## src/rtl/tx_sched_pkg.sv

```systemverilog
// Shared types and counter widths for the transmit scheduler.
package tx_sched_pkg;

    localparam int WD_W  = 16;  // ACTIVE watchdog width
    localparam int GAP_W = 8;   // inter-frame gap counter width
    localparam int FC_W  = 16;  // completed-frame counter width

    typedef enum logic [1:0] {
        IDLE,
        LOAD,
        ACTIVE,
        GAP
    } state_t;

endpackage

```

## src/rtl/tx_scheduler_rr_arbiter.sv

```systemverilog
// Two-way round-robin pick with a last-grant pointer.
module rr_arbiter (
    input  logic       clk,
    input  logic       reset,
    input  logic [1:0] valid,
    input  logic       update,
    input  logic       granted,
    output logic       pick
);

    // Requester that owned the previous frame; reset value makes 0 win first.
    logic last;

    // A lone valid wins outright; a tie goes to the requester opposite the last grant.
    always_comb begin
        pick = ~last;
        if (valid == 2'b01) begin
            pick = 1'b0;
        end else if (valid == 2'b10) begin
            pick = 1'b1;
        end
    end

    // Pointer moves only when the scheduler commits a grant (LOAD cycle).
    always_ff @(posedge clk) begin
        if (reset) begin
            last <= 1'b1;
        end else if (update) begin
            last <= granted;
        end
    end

endmodule

```

## src/rtl/tx_scheduler.sv

```systemverilog
// Frame scheduler: arbitrates two word sources onto a modulator, runs a
// per-frame watchdog, and enforces a fixed idle gap between frames.
import tx_sched_pkg::*;

module tx_scheduler #(
    parameter int DATA_SIZE      = 16,
    parameter int GAP_CYCLES     = 8,
    parameter int TIMEOUT_CYCLES = 65535
) (
    input  logic                 clk,
    input  logic                 reset,
    input  logic [1:0]           req_valid,
    input  logic [DATA_SIZE-1:0] req_data0,
    input  logic [DATA_SIZE-1:0] req_data1,
    output logic [1:0]           req_ready,
    output logic [DATA_SIZE-1:0] mod_data,
    output logic                 mod_enable,
    input  logic                 mod_done,
    input  logic                 clr_err,
    output logic                 busy,
    output logic                 grant,
    output logic                 err_timeout,
    output logic [FC_W-1:0]      frame_count
);

    localparam logic [WD_W-1:0]  WD_LAST  = WD_W'(TIMEOUT_CYCLES - 1);
    localparam logic [GAP_W-1:0] GAP_LAST = GAP_W'(GAP_CYCLES - 1);

    state_t                 state_q, state_d;
    logic [WD_W-1:0]        wd_q, wd_d;
    logic [GAP_W-1:0]       gap_q, gap_d;
    logic [FC_W-1:0]        fc_d;
    logic                   err_d;
    logic [DATA_SIZE-1:0]   md_d;
    logic [1:0]             rr_d;
    logic                   grant_d;
    logic                   pick;

    rr_arbiter u_arb (
        .clk     (clk),
        .reset   (reset),
        .valid   (req_valid),
        .update  (state_q == LOAD),
        .granted (grant),
        .pick    (pick)
    );

    // Next-state and next-value logic for every registered output.
    always_comb begin
        state_d = state_q;
        wd_d    = wd_q;
        gap_d   = gap_q;
        fc_d    = frame_count;
        err_d   = clr_err ? 1'b0 : err_timeout;
        md_d    = mod_data;
        rr_d    = '0;
        grant_d = grant;
        unique case (state_q)
            IDLE: begin
                if (|req_valid) begin
                    state_d = LOAD;
                    grant_d = pick;
                    rr_d    = pick ? 2'b10 : 2'b01;
                    md_d    = pick ? req_data1 : req_data0;
                end
            end
            LOAD: begin
                state_d = ACTIVE;
                wd_d    = '0;
            end
            ACTIVE: begin
                if (mod_done) begin
                    state_d = GAP;
                    gap_d   = '0;
                    if (frame_count != '1) begin
                        fc_d = frame_count + 1'b1;
                    end
                end else if (wd_q == WD_LAST) begin
                    // Timeout set takes priority over a simultaneous clr_err.
                    state_d = GAP;
                    gap_d   = '0;
                    err_d   = 1'b1;
                end else begin
                    wd_d = wd_q + 1'b1;
                end
            end
            GAP: begin
                if (gap_q == GAP_LAST) begin
                    state_d = IDLE;
                end else begin
                    gap_d = gap_q + 1'b1;
                end
            end
            default: state_d = IDLE;
        endcase
    end

    // State register.
    always_ff @(posedge clk) begin
        if (reset) begin
            state_q <= IDLE;
        end else begin
            state_q <= state_d;
        end
    end

    // Counters and outputs; enable/busy are registered from the next state.
    always_ff @(posedge clk) begin
        if (reset) begin
            wd_q        <= '0;
            gap_q       <= '0;
            frame_count <= '0;
            err_timeout <= 1'b0;
            mod_data    <= '0;
            req_ready   <= '0;
            grant       <= 1'b0;
            mod_enable  <= 1'b0;
            busy        <= 1'b0;
        end else begin
            wd_q        <= wd_d;
            gap_q       <= gap_d;
            frame_count <= fc_d;
            err_timeout <= err_d;
            mod_data    <= md_d;
            req_ready   <= rr_d;
            grant       <= grant_d;
            mod_enable  <= (state_d == ACTIVE);
            busy        <= (state_d != IDLE);
        end
    end

endmodule

```

## config.mk

```make
export PLATFORM = asap7
export DESIGN_NAME = tx_scheduler
export DESIGN_NICKNAME = d
export VERILOG_FILES = /design/src/rtl/tx_sched_pkg.sv /design/src/rtl/tx_scheduler_rr_arbiter.sv /design/src/rtl/tx_scheduler.sv
export SDC_FILE = /design/constraint.sdc
export NUM_CORES = 1
export LEC_CHECK = 0
export BUFFER_PORTS_ARGS = -buffer_cell BUFx2_ASAP7_75t_R
export CORE_ASPECT_RATIO = 0.9
export CORE_MARGIN = 1
export CORE_UTILIZATION = 56
export CORNER = WC
export DETAILED_ROUTE_END_ITERATION = 10
export PLACE_DENSITY = 0.88
export SKIP_LAST_GASP = 1
export SLEW_MARGIN = 20
export SYNTH_ARGS = -nofsm -noshare
export SYNTH_HDL_FRONTEND = slang
export SYNTH_SLANG_ARGS = --single-unit
```

## constraint.sdc

```tcl
# times in ps, capacitances in fF
create_clock -name clk -period 570 [get_ports clk]
set_clock_uncertainty 15 [all_clocks]
set_input_delay 114 -clock clk [delete_from_list [all_inputs] [get_ports clk]]
set_output_delay 114 -clock clk [all_outputs]
set_load 2 [all_outputs]
```

==> results of run 1 <==
[cells by family (layout without fill, tap and decap cells)]
logic type / count (synthesis) / in the layout
and+or+nand+nor: 125 / 125
buffers and inverters: 96 / 169
AOI/OAI and AO/OA: 88 / 88
DFF: 65 / 65
adders and majority gates: 1 / 1
[cell usage in the layout, fill, tap and decap left out, drive strengths merged]
cell / count
OR4: 16
BUF: 90
OR2: 7
NAND2: 9
AND3: 31
INV: 79
OAI21: 7
MAJ: 1
AOI221: 1
OR5: 4
AND4: 1
AOI211: 1
AND2: 6
DFFHQN: 65
OA31: 1
AND5: 4
AO21: 20
NOR2: 20
AOI21: 4
AO31: 12
NOR3: 2
AO222: 16
OA211: 8
OA21: 16
AO32: 2
OR3: 25
[registers in the layout, indices dropped and copies added (netlist names)]
signal and flops:
frame_count 16, mod_data 16, wd_q 16, gap_q 8
req_ready 2, state_q 2, busy 1, err_timeout 1
grant 1, mod_enable 1, u_arb.last 1
[how the worst min path moves through the flow]
| stage | start | to | slack [ps] | cells after the start |
|---|---|---|---|---|
| finish | clr_err | err_timeout | 28 | 3 |
| CTS | clr_err | err_timeout | 25 | 3 |
| floorplan | frame_count[6] | frame_count[6] | 64 | 1 |
| global route | clr_err | err_timeout | 21 | 3 |
| global placement | frame_count[6] | frame_count[6] | 67 | 1 |
| detailed placement | frame_count[6] | frame_count[6] | 70 | 1 |
[synthesized netlist by cell type, drive strengths merged]
| cell | n |
|---|---|
| AO222 | 16 |
| OAI21 | 7 |
| AO31 | 12 |
| AND4 | 1 |
| OR2 | 7 |
| AND2 | 6 |
| OR5 | 4 |
| AND5 | 4 |
| NOR2 | 20 |
| OA31 | 1 |
| OR4 | 16 |
| AOI21 | 4 |
| DFFHQN | 65 |
| AO32 | 2 |
| NAND2 | 9 |
| NOR3 | 2 |
| AND3 | 31 |
| AOI221 | 1 |
| AOI211 | 1 |
| AO21 | 20 |
| OR3 | 25 |
| OA211 | 8 |
| OA21 | 16 |
| MAJ | 1 |
| INV | 72 |
| BUF | 24 |
[per-layer routing]
layer | vias up | track usage, % | share of wire [%] | routed length [µm]
M7 | - | 0 | 0 | 0
M6 | 0 | 0 | 0 | 0
M5 | 0 | 3.49 | 5.5 | 51
M4 | 56 | 3.04 | 11 | 100
M3 | 229 | 17.6 | 46 | 427
M2 | 1865 | 20.7 | 37 | 345
M1 | 1449 | - | - | -
[final cells by class]
cell class	count	share of cell area, %
clock buffer	9	1.19
tap	64	3.39
timing repair buffer	81	10.9
multi-input combinational	214	43.2
clock inverter	7	1.22
inverter	72	5.72
sequential	65	34.4
[worst max-delay path, stage by stage, from the launching register on]
cell	delay, ps
DFFHQNx1	116
OR4x1	65
OR4x2	84
OAI21x1	64
BUFx2	65
OR3x1	36
AND3x1	38
[report_power, final]
part | switching, mW | internal [mW] | leakage [nW] | total [mW]
logic | 0.0206 | 0.0173 | 481 | 0.0384
clock network | 0.0440 | 0.0187 | 19.8 | 0.0628
registers | 0.00319 | 0.115 | 169 | 0.118
[stage by stage]
step	instance area (µm²)	util (%)	power, mW	std cells	setup slack (ps)
5_1_grt	55.1	66.0	0.226	512	47.8
3_5_place_dp	53.8	64.4	0.161	496	75.9
6_report	55.1	66.0	0.220	512	63.1
3_3_place_gp	53.8	64.4	0.161	496	84.0
4_1_cts	55.1	66.0	0.220	512	64.1
2_1_floorplan	47.9	-	0.150	375	114
==> results.ini, run 1 <==
[sta]
max_freq_mhz=1970
slew_viol_final=0
worst_slew_pin_slew_ps=188
fin_hold_ws_ps=27.6
fin_setup_tns_ps=0
slew_headroom_pct=41.2
hold_viol=0
period_minus_slack_ps=507
min_period_over_period_pct=88.9
setup_violations=0
rsz0062_at_grt=false

[yosys]
yosysUniqueCellTypes=32
synth_comb_area_leader=compound AO/OA/AOI/OAI gates
yosysTopAreaCellShare_pct=39.6
synth-seq-cells=65
synth_xor_area_share_pct=0
synth_compound_area_share_pct=25.2
netlist_area_um2=47.9
synth_nets=413
synth_largest_area_cell=DFFHQNx1
yosys-top-cells-area=DFFHQNx1 40%, INVx1 6.6%, AO222x2 5.8%
syn-instance-count=375
synth.yosys.warnings=1
yosysSeqAreaShare_pct=39.6
post_synth_fa_ha_maj_area_fraction_pct=0.274
avgSynthCellArea_um2=0.128
synth_simple_gate_area_share_pct=24.3

[place]
portBuffers=75
place_congestion=0.508
dp_hpwl_um=691

[routing]
drc=0
detail_route.wirelength_um=925
drt_iter0_markers=91
ant_nets=0
first_pass_iters=3
avgRoutedWirePerCell_um=1.81
avgViaCountPerCell=7.03
vias=3599

[worst_setup_path]
r2r-end=wd_q[5]
path_max_fanout=10
r2r_setup_slack_ps=63
crit_required_ps=632
r2r_start=wd_q[1]
cp-endpoint=wd_q[5]
cp.arrival_ps=569
reg2reg_depth=6
setup.worst_path.start=wd_q[1]
worst_setup_path_end_kind=flip-flop
crit_type=reg2reg
startpoint_type=flip-flop

[global_route]
grt_pass1_wl_um=1510
grt_use_total_pct=9.16
first_global_vias=3391
grt_remaining_overflow=0
grt_max_degree=23

[finish]
seqCellArea_um2=19.0
area.growth.synth_to_final_pct=15.1
drive_gt1_share_pct=37.9
multi_input_area_um2=23.8
nNetsFinal=481
fillers=428
n_antenna_cell=0

[clock_network]
cts_max_path_buffers=2
clk_pin_slew_ps=60
clock_latency_ps=100
hold_buffers=0
cts_resized=0
cts_tree=built
cts_setup_buffers=0
cts_buffers=9
cts.sinks=65
cts_root_buf=BUFx2
htree_levels=3

[pwr]
power_density_nw_per_um2=3990
vdd_ir_drop_max_v=0.00155
leakagePower_nw=671

[run]
drv_cap=0

[floorplan]
io-pin-count=76
start_util_pct=57.3
die-area_um2=127
rows=32
die_w_um=11.7
die_y_um=10.8
core_area_um2=83.5

[outcome]
status=finished, final reports clean

[worst_hold_path]
hold_path_class=in2reg

Power figures use the tool's default switching activity.
==> run 2: changes to the inputs <==
- ABC_AREA: not set -> 1
- CORE_UTILIZATION: 56 -> 57
- SETUP_SLACK_MARGIN: not set -> 10.0
==> results.ini, run 2 <==
[outcome]
status=finished, final reports clean

[sta]
slew_viol_final=0
worst_slew_pin_slew_ps=181
period_minus_slack_ps=489
setup_violations=0
rsz0062_at_grt=false
fin_setup_tns_ps=0
hold_viol=0
min_period_over_period_pct=85.8
max_freq_mhz=2050
slew_headroom_pct=43.5

[yosys]
avgSynthCellArea_um2=0.124
netlist_area_um2=55.6
synth_largest_area_cell=DFFHQNx1
synth-seq-cells=65
yosys-top-cells-area=DFFHQNx1 34%, AOI21x1 8.2%, NAND2x1 6.6%
ys_async_sr_fraction_pct=0
synth_flop_cell=DFFHQNx1
syn-instance-count=447
yosysTopAreaCellShare_pct=34.1
synth_nets=485
yosysUniqueCellTypes=35
yosysSeqAreaShare_pct=34.1
synth.yosys.warnings=1
synthTopCellsByCount=65 x DFFHQNx1, 65 x INVx1, 42 x NAND2x1

[worst_setup_path]
path_max_fanout=10
cp.arrival_ps=546
crit_required_ps=627
worst_setup_path_end_kind=flip-flop
startpoint_type=flip-flop
crit_type=reg2reg

[clock_network]
clock_latency_ps=96
htree_levels=3
cts_root_buf=BUFx2
cts_resized=0
cts_buffers=9
cts_max_path_buffers=2
hold_buffers=0
cts.sinks=65
cts_setup_buffers=0
cts_tree=built
clk_pin_slew_ps=53

[routing]
drc=0
avgRoutedWirePerCell_um=1.66
route.m3.wl_um=499
first_pass_iters=4
ant_nets=0
detail_route.wirelength_um=992
vias=3934
wl_m2_um=340
wl_m4_um=71
avgViaCountPerCell=6.60
drt_iter0_markers=89

[global_route]
grt_pass1_wl_um=1670
grt_use_total_pct=9.00
grt_max_degree=20
first_global_vias=3901
grt_remaining_overflow=0

[place]
portBuffers=75
placedCellCount=580
dp_hpwl_um=779
place_congestion=0.552

[pwr]
finalPower_uw=229
vdd_ir_drop_max_v=0.00161
power_density_nw_per_um2=3610
leakagePower_nw=766

[floorplan]
core_area_um2=95.2
start_util_pct=58.5
die_y_um=11.4
rows=34
io-pin-count=76
die-area_um2=141
die_w_um=12.4

[finish]
final_cell_mix=89 x BUFx2, 65 x DFFHQNx1, 64 x INVx1
nNetsFinal=561
drive_gt1_share_pct=35.6
top_regs=frame_count x16, mod_data x16, wd_q x16
final_common_cell=BUFx2
area.growth.synth_to_final_pct=14.0
stdcell_count=596
n_antenna_cell=0

[run]
drv_cap=0

[worst_hold_path]
hold_path_class=in2reg

-- run 2: cell type report --
| class | instances | area (µm²) |
|---|---|---|
| fill | 486 | 31.8 |
| multi-input combinational | 288 | 31.5 |
| sequential | 65 | 19.0 |
| timing repair buffer | 80 | 5.86 |
| inverter | 79 | 3.73 |
| tap | 68 | 1.98 |
| clock buffer | 15 | 1.36 |
| clock inverter | 1 | 0.0729 |
-- run 2: worst paths after layout --
kind                                startpoint         endpoint  slack, ps  depth (start not counted)
worst max-delay path            frame_count[0]  frame_count[11]         81                          9
worst min-delay path              req_data0[2]      mod_data[2]         33                          2
worst max register to register  frame_count[0]  frame_count[11]         81                          9
worst min register to register      u_arb.last       u_arb.last         65                          1
-- run 2: cells by family after synthesis --
kind of cell	Yosys count	share of synthesized area (%)
AO/OA/AOI/OAI	107	22.5
buffers and inverters	94	9.38
flip-flops	65	34.1
AND/OR/NAND/NOR	170	31.0
XOR/XNOR	10	2.88
adder cells (fa/ha/maj)	1	0.236
-- run 2: critical path: stages (launching register included) --
cell and delay [ps]:
DFFHQNx1 117, NOR2x2 42, NAND2x2 41, NOR2x2 46, NAND3x2 36, NOR2x2 25
AOI21x1 19, BUFx3 68, NOR2x2 35, NOR2x2 18
-- run 2: report_power, final --
group | total [mW] | internal [mW] | switching (mW)
clock network | 0.0660 | 0.0287 | 0.0372
registers | 0.118 | 0.115 | 0.00325
logic | 0.0445 | 0.0173 | 0.0266
-- run 2: metrics by stage --
stage	hold slack (ps)	worst slack (ps)	util (%)	instance area, µm²
3_3_place_gp	64.6	106	65.1	62.0
5_1_grt	25.1	60.1	66.6	63.4
3_5_place_dp	65.6	90.8	65.1	62.0
2_1_floorplan	62.2	147	-	55.6
4_1_cts	29.3	79.3	66.6	63.4
6_report	33.5	81.1	66.6	63.4
-- run 2: metal layers --
metal	part of all wire, %	up-vias	track usage, %
M7	0	-	0
M6	0	0	0
M5	8.2	0	3.81
M4	7.2	77	2.53
M3	50	194	18.6
M2	34	2081	19.0
M1	-	1582	-
==> run 3: changes to the inputs <==
- clock period: 570 -> 485 ps (I/O delays scaled with it)
==> results.ini, run 3 (synthesis results as in run 2) <==
[pwr]
power_density_nw_per_um2=4330
p_sw_uw=77.7
pwr-share-clk_pct=30.9
power_frac_seq_pct=49.8
finalPower_uw=278
p_int_uw=200
sw_frac_of_total_pct=27.9
p_comb_share_pct=19.3
vdd_ir_drop_max_v=0.00242
leakagePower_nw=788

[global_route]
grt_use_m4_pct=2.53
grt_max_degree=28
first_global_vias=3898
grt_pass1_wl_um=1600
grt_use_total_pct=8.65
grt_use_m2_pct=17.9
grt_remaining_overflow=0
grt_busiest_layer=M2
use_m3_pct=17.6

[run]
drv_cap=0

[floorplan]
core_area_um2=95.2
rows=34
die_y_um=11.4
io-pin-count=76
die_w_um=12.4
die-area_um2=141
start_util_pct=58.5

[clock_network]
htree_levels=3
cts.sinks=65
clock_latency_ps=95
cts_buffers=9
cts_tree=built
cts_max_path_buffers=2
cts_root_buf=BUFx2
clk_pin_slew_ps=52
cts_resized=0

[routing]
ant_nets=0
drc=0
drt_iter0_markers=78
first_pass_iters=4
vias=3881
avgRoutedWirePerCell_um=1.57
detail_route.wirelength_um=943
avgViaCountPerCell=6.45

[sta]
slew_viol_final=0
setup_violations=0
max_freq_mhz=2180
period_minus_slack_ps=460
worst_slew_pin_slew_ps=177
slew_headroom_pct=44.6
rsz0062_at_grt=false
hold_viol=0
min_period_over_period_pct=94.8
fin_setup_tns_ps=0

[finish]
final_common_cell=BUFx2
final_cell_mix=92 x BUFx2, 65 x DFFHQNx1, 64 x INVx1
nNetsFinal=568
drive_gt1_share_pct=36.3
fillers=512
top_regs=frame_count x16, mod_data x16, wd_q x16
n_antenna_cell=0
area.growth.synth_to_final_pct=15.5

[place]
portBuffers=75
dp_hpwl_um=750
place_congestion=0.559

[worst_setup_path]
startpoint_type=flip-flop
crit_type=reg2reg
crit_required_ps=542
worst_setup_path_end_kind=flip-flop
path_max_fanout=10
cp.arrival_ps=517

[outcome]
status=finished, final reports clean

[worst_hold_path]
hold_path_class=in2reg

==> run 3: cell count changes in the layout (fill, tap and decap cells not counted), sizes merged <==
cell / before / now
BUF: 95 / 102
INV: 80 / 79
==> run 3: final timing paths <==
check | start | end | slack, ps | depth (start not counted)
max | frame_count[1] | frame_count[11] | 25 | 9
min | req_data0[2] | mod_data[2] | 16 | 2
max reg2reg | frame_count[1] | frame_count[11] | 25 | 9
min reg2reg | u_arb.last | u_arb.last | 65 | 1
==> run 3: area by class of cell <==
cell class,count,area (µm²),area share (%)
clock buffer,15,1.62,2.52
inverter,79,3.73,5.81
tap,68,1.98,3.09
timing repair buffer,87,6.49,10.1
sequential,65,19.0,29.5
multi-input combinational,288,31.5,49.0
==> run 3: critical path, stage by stage (launching register included) <==
cell,delay (ps)
DFFHQNx1,110
NOR2x2,37
NAND2x2,39
NOR2x2,44
NAND3x2,36
NOR2x2,25
AOI21x1,19
BUFx5,59
NOR2x2,29
NOR2x2,17
==> run 3: what timing repair did <==
item / in CTS / in global routing
setup buffers: 0 / 2
hold buffers: 0 / 0
endpoints found under the setup margin: 0 / 7
==> run 3: routing by layer <==
metal	vias to the layer above	routed length [µm]
M1	1595	-
M2	2016	330
M3	190	464
M4	80	70
M5	0	78
M6	0	0
M7	-	0
==> run 3: stage by stage <==
step / setup WS (ps) / util, % / instance area, µm² / hold WS [ps] / std cells
floorplan: 61.5 / - / 55.6 / 62.2 / 447
global placement: 37.7 / 65.6 / 62.5 / 64.9 / 585
detailed placement: 26.6 / 65.6 / 62.5 / 65.5 / 585
CTS: 17.5 / 67.3 / 64.1 / 11.8 / 600
global route: 10.9 / 67.5 / 64.2 / 5.38 / 602
finish: 25.4 / 67.5 / 64.2 / 15.5 / 602
==> run 3: power by group through the flow <==
stage               Sequential, mW  Combinational (mW)  Clock, mW
global route                 0.139              0.0570     0.0916
detailed placement           0.144              0.0539          0
floorplan                    0.144              0.0403          0
global placement             0.144              0.0534          0
finish                       0.139              0.0538     0.0860
CTS                          0.139              0.0541     0.0874
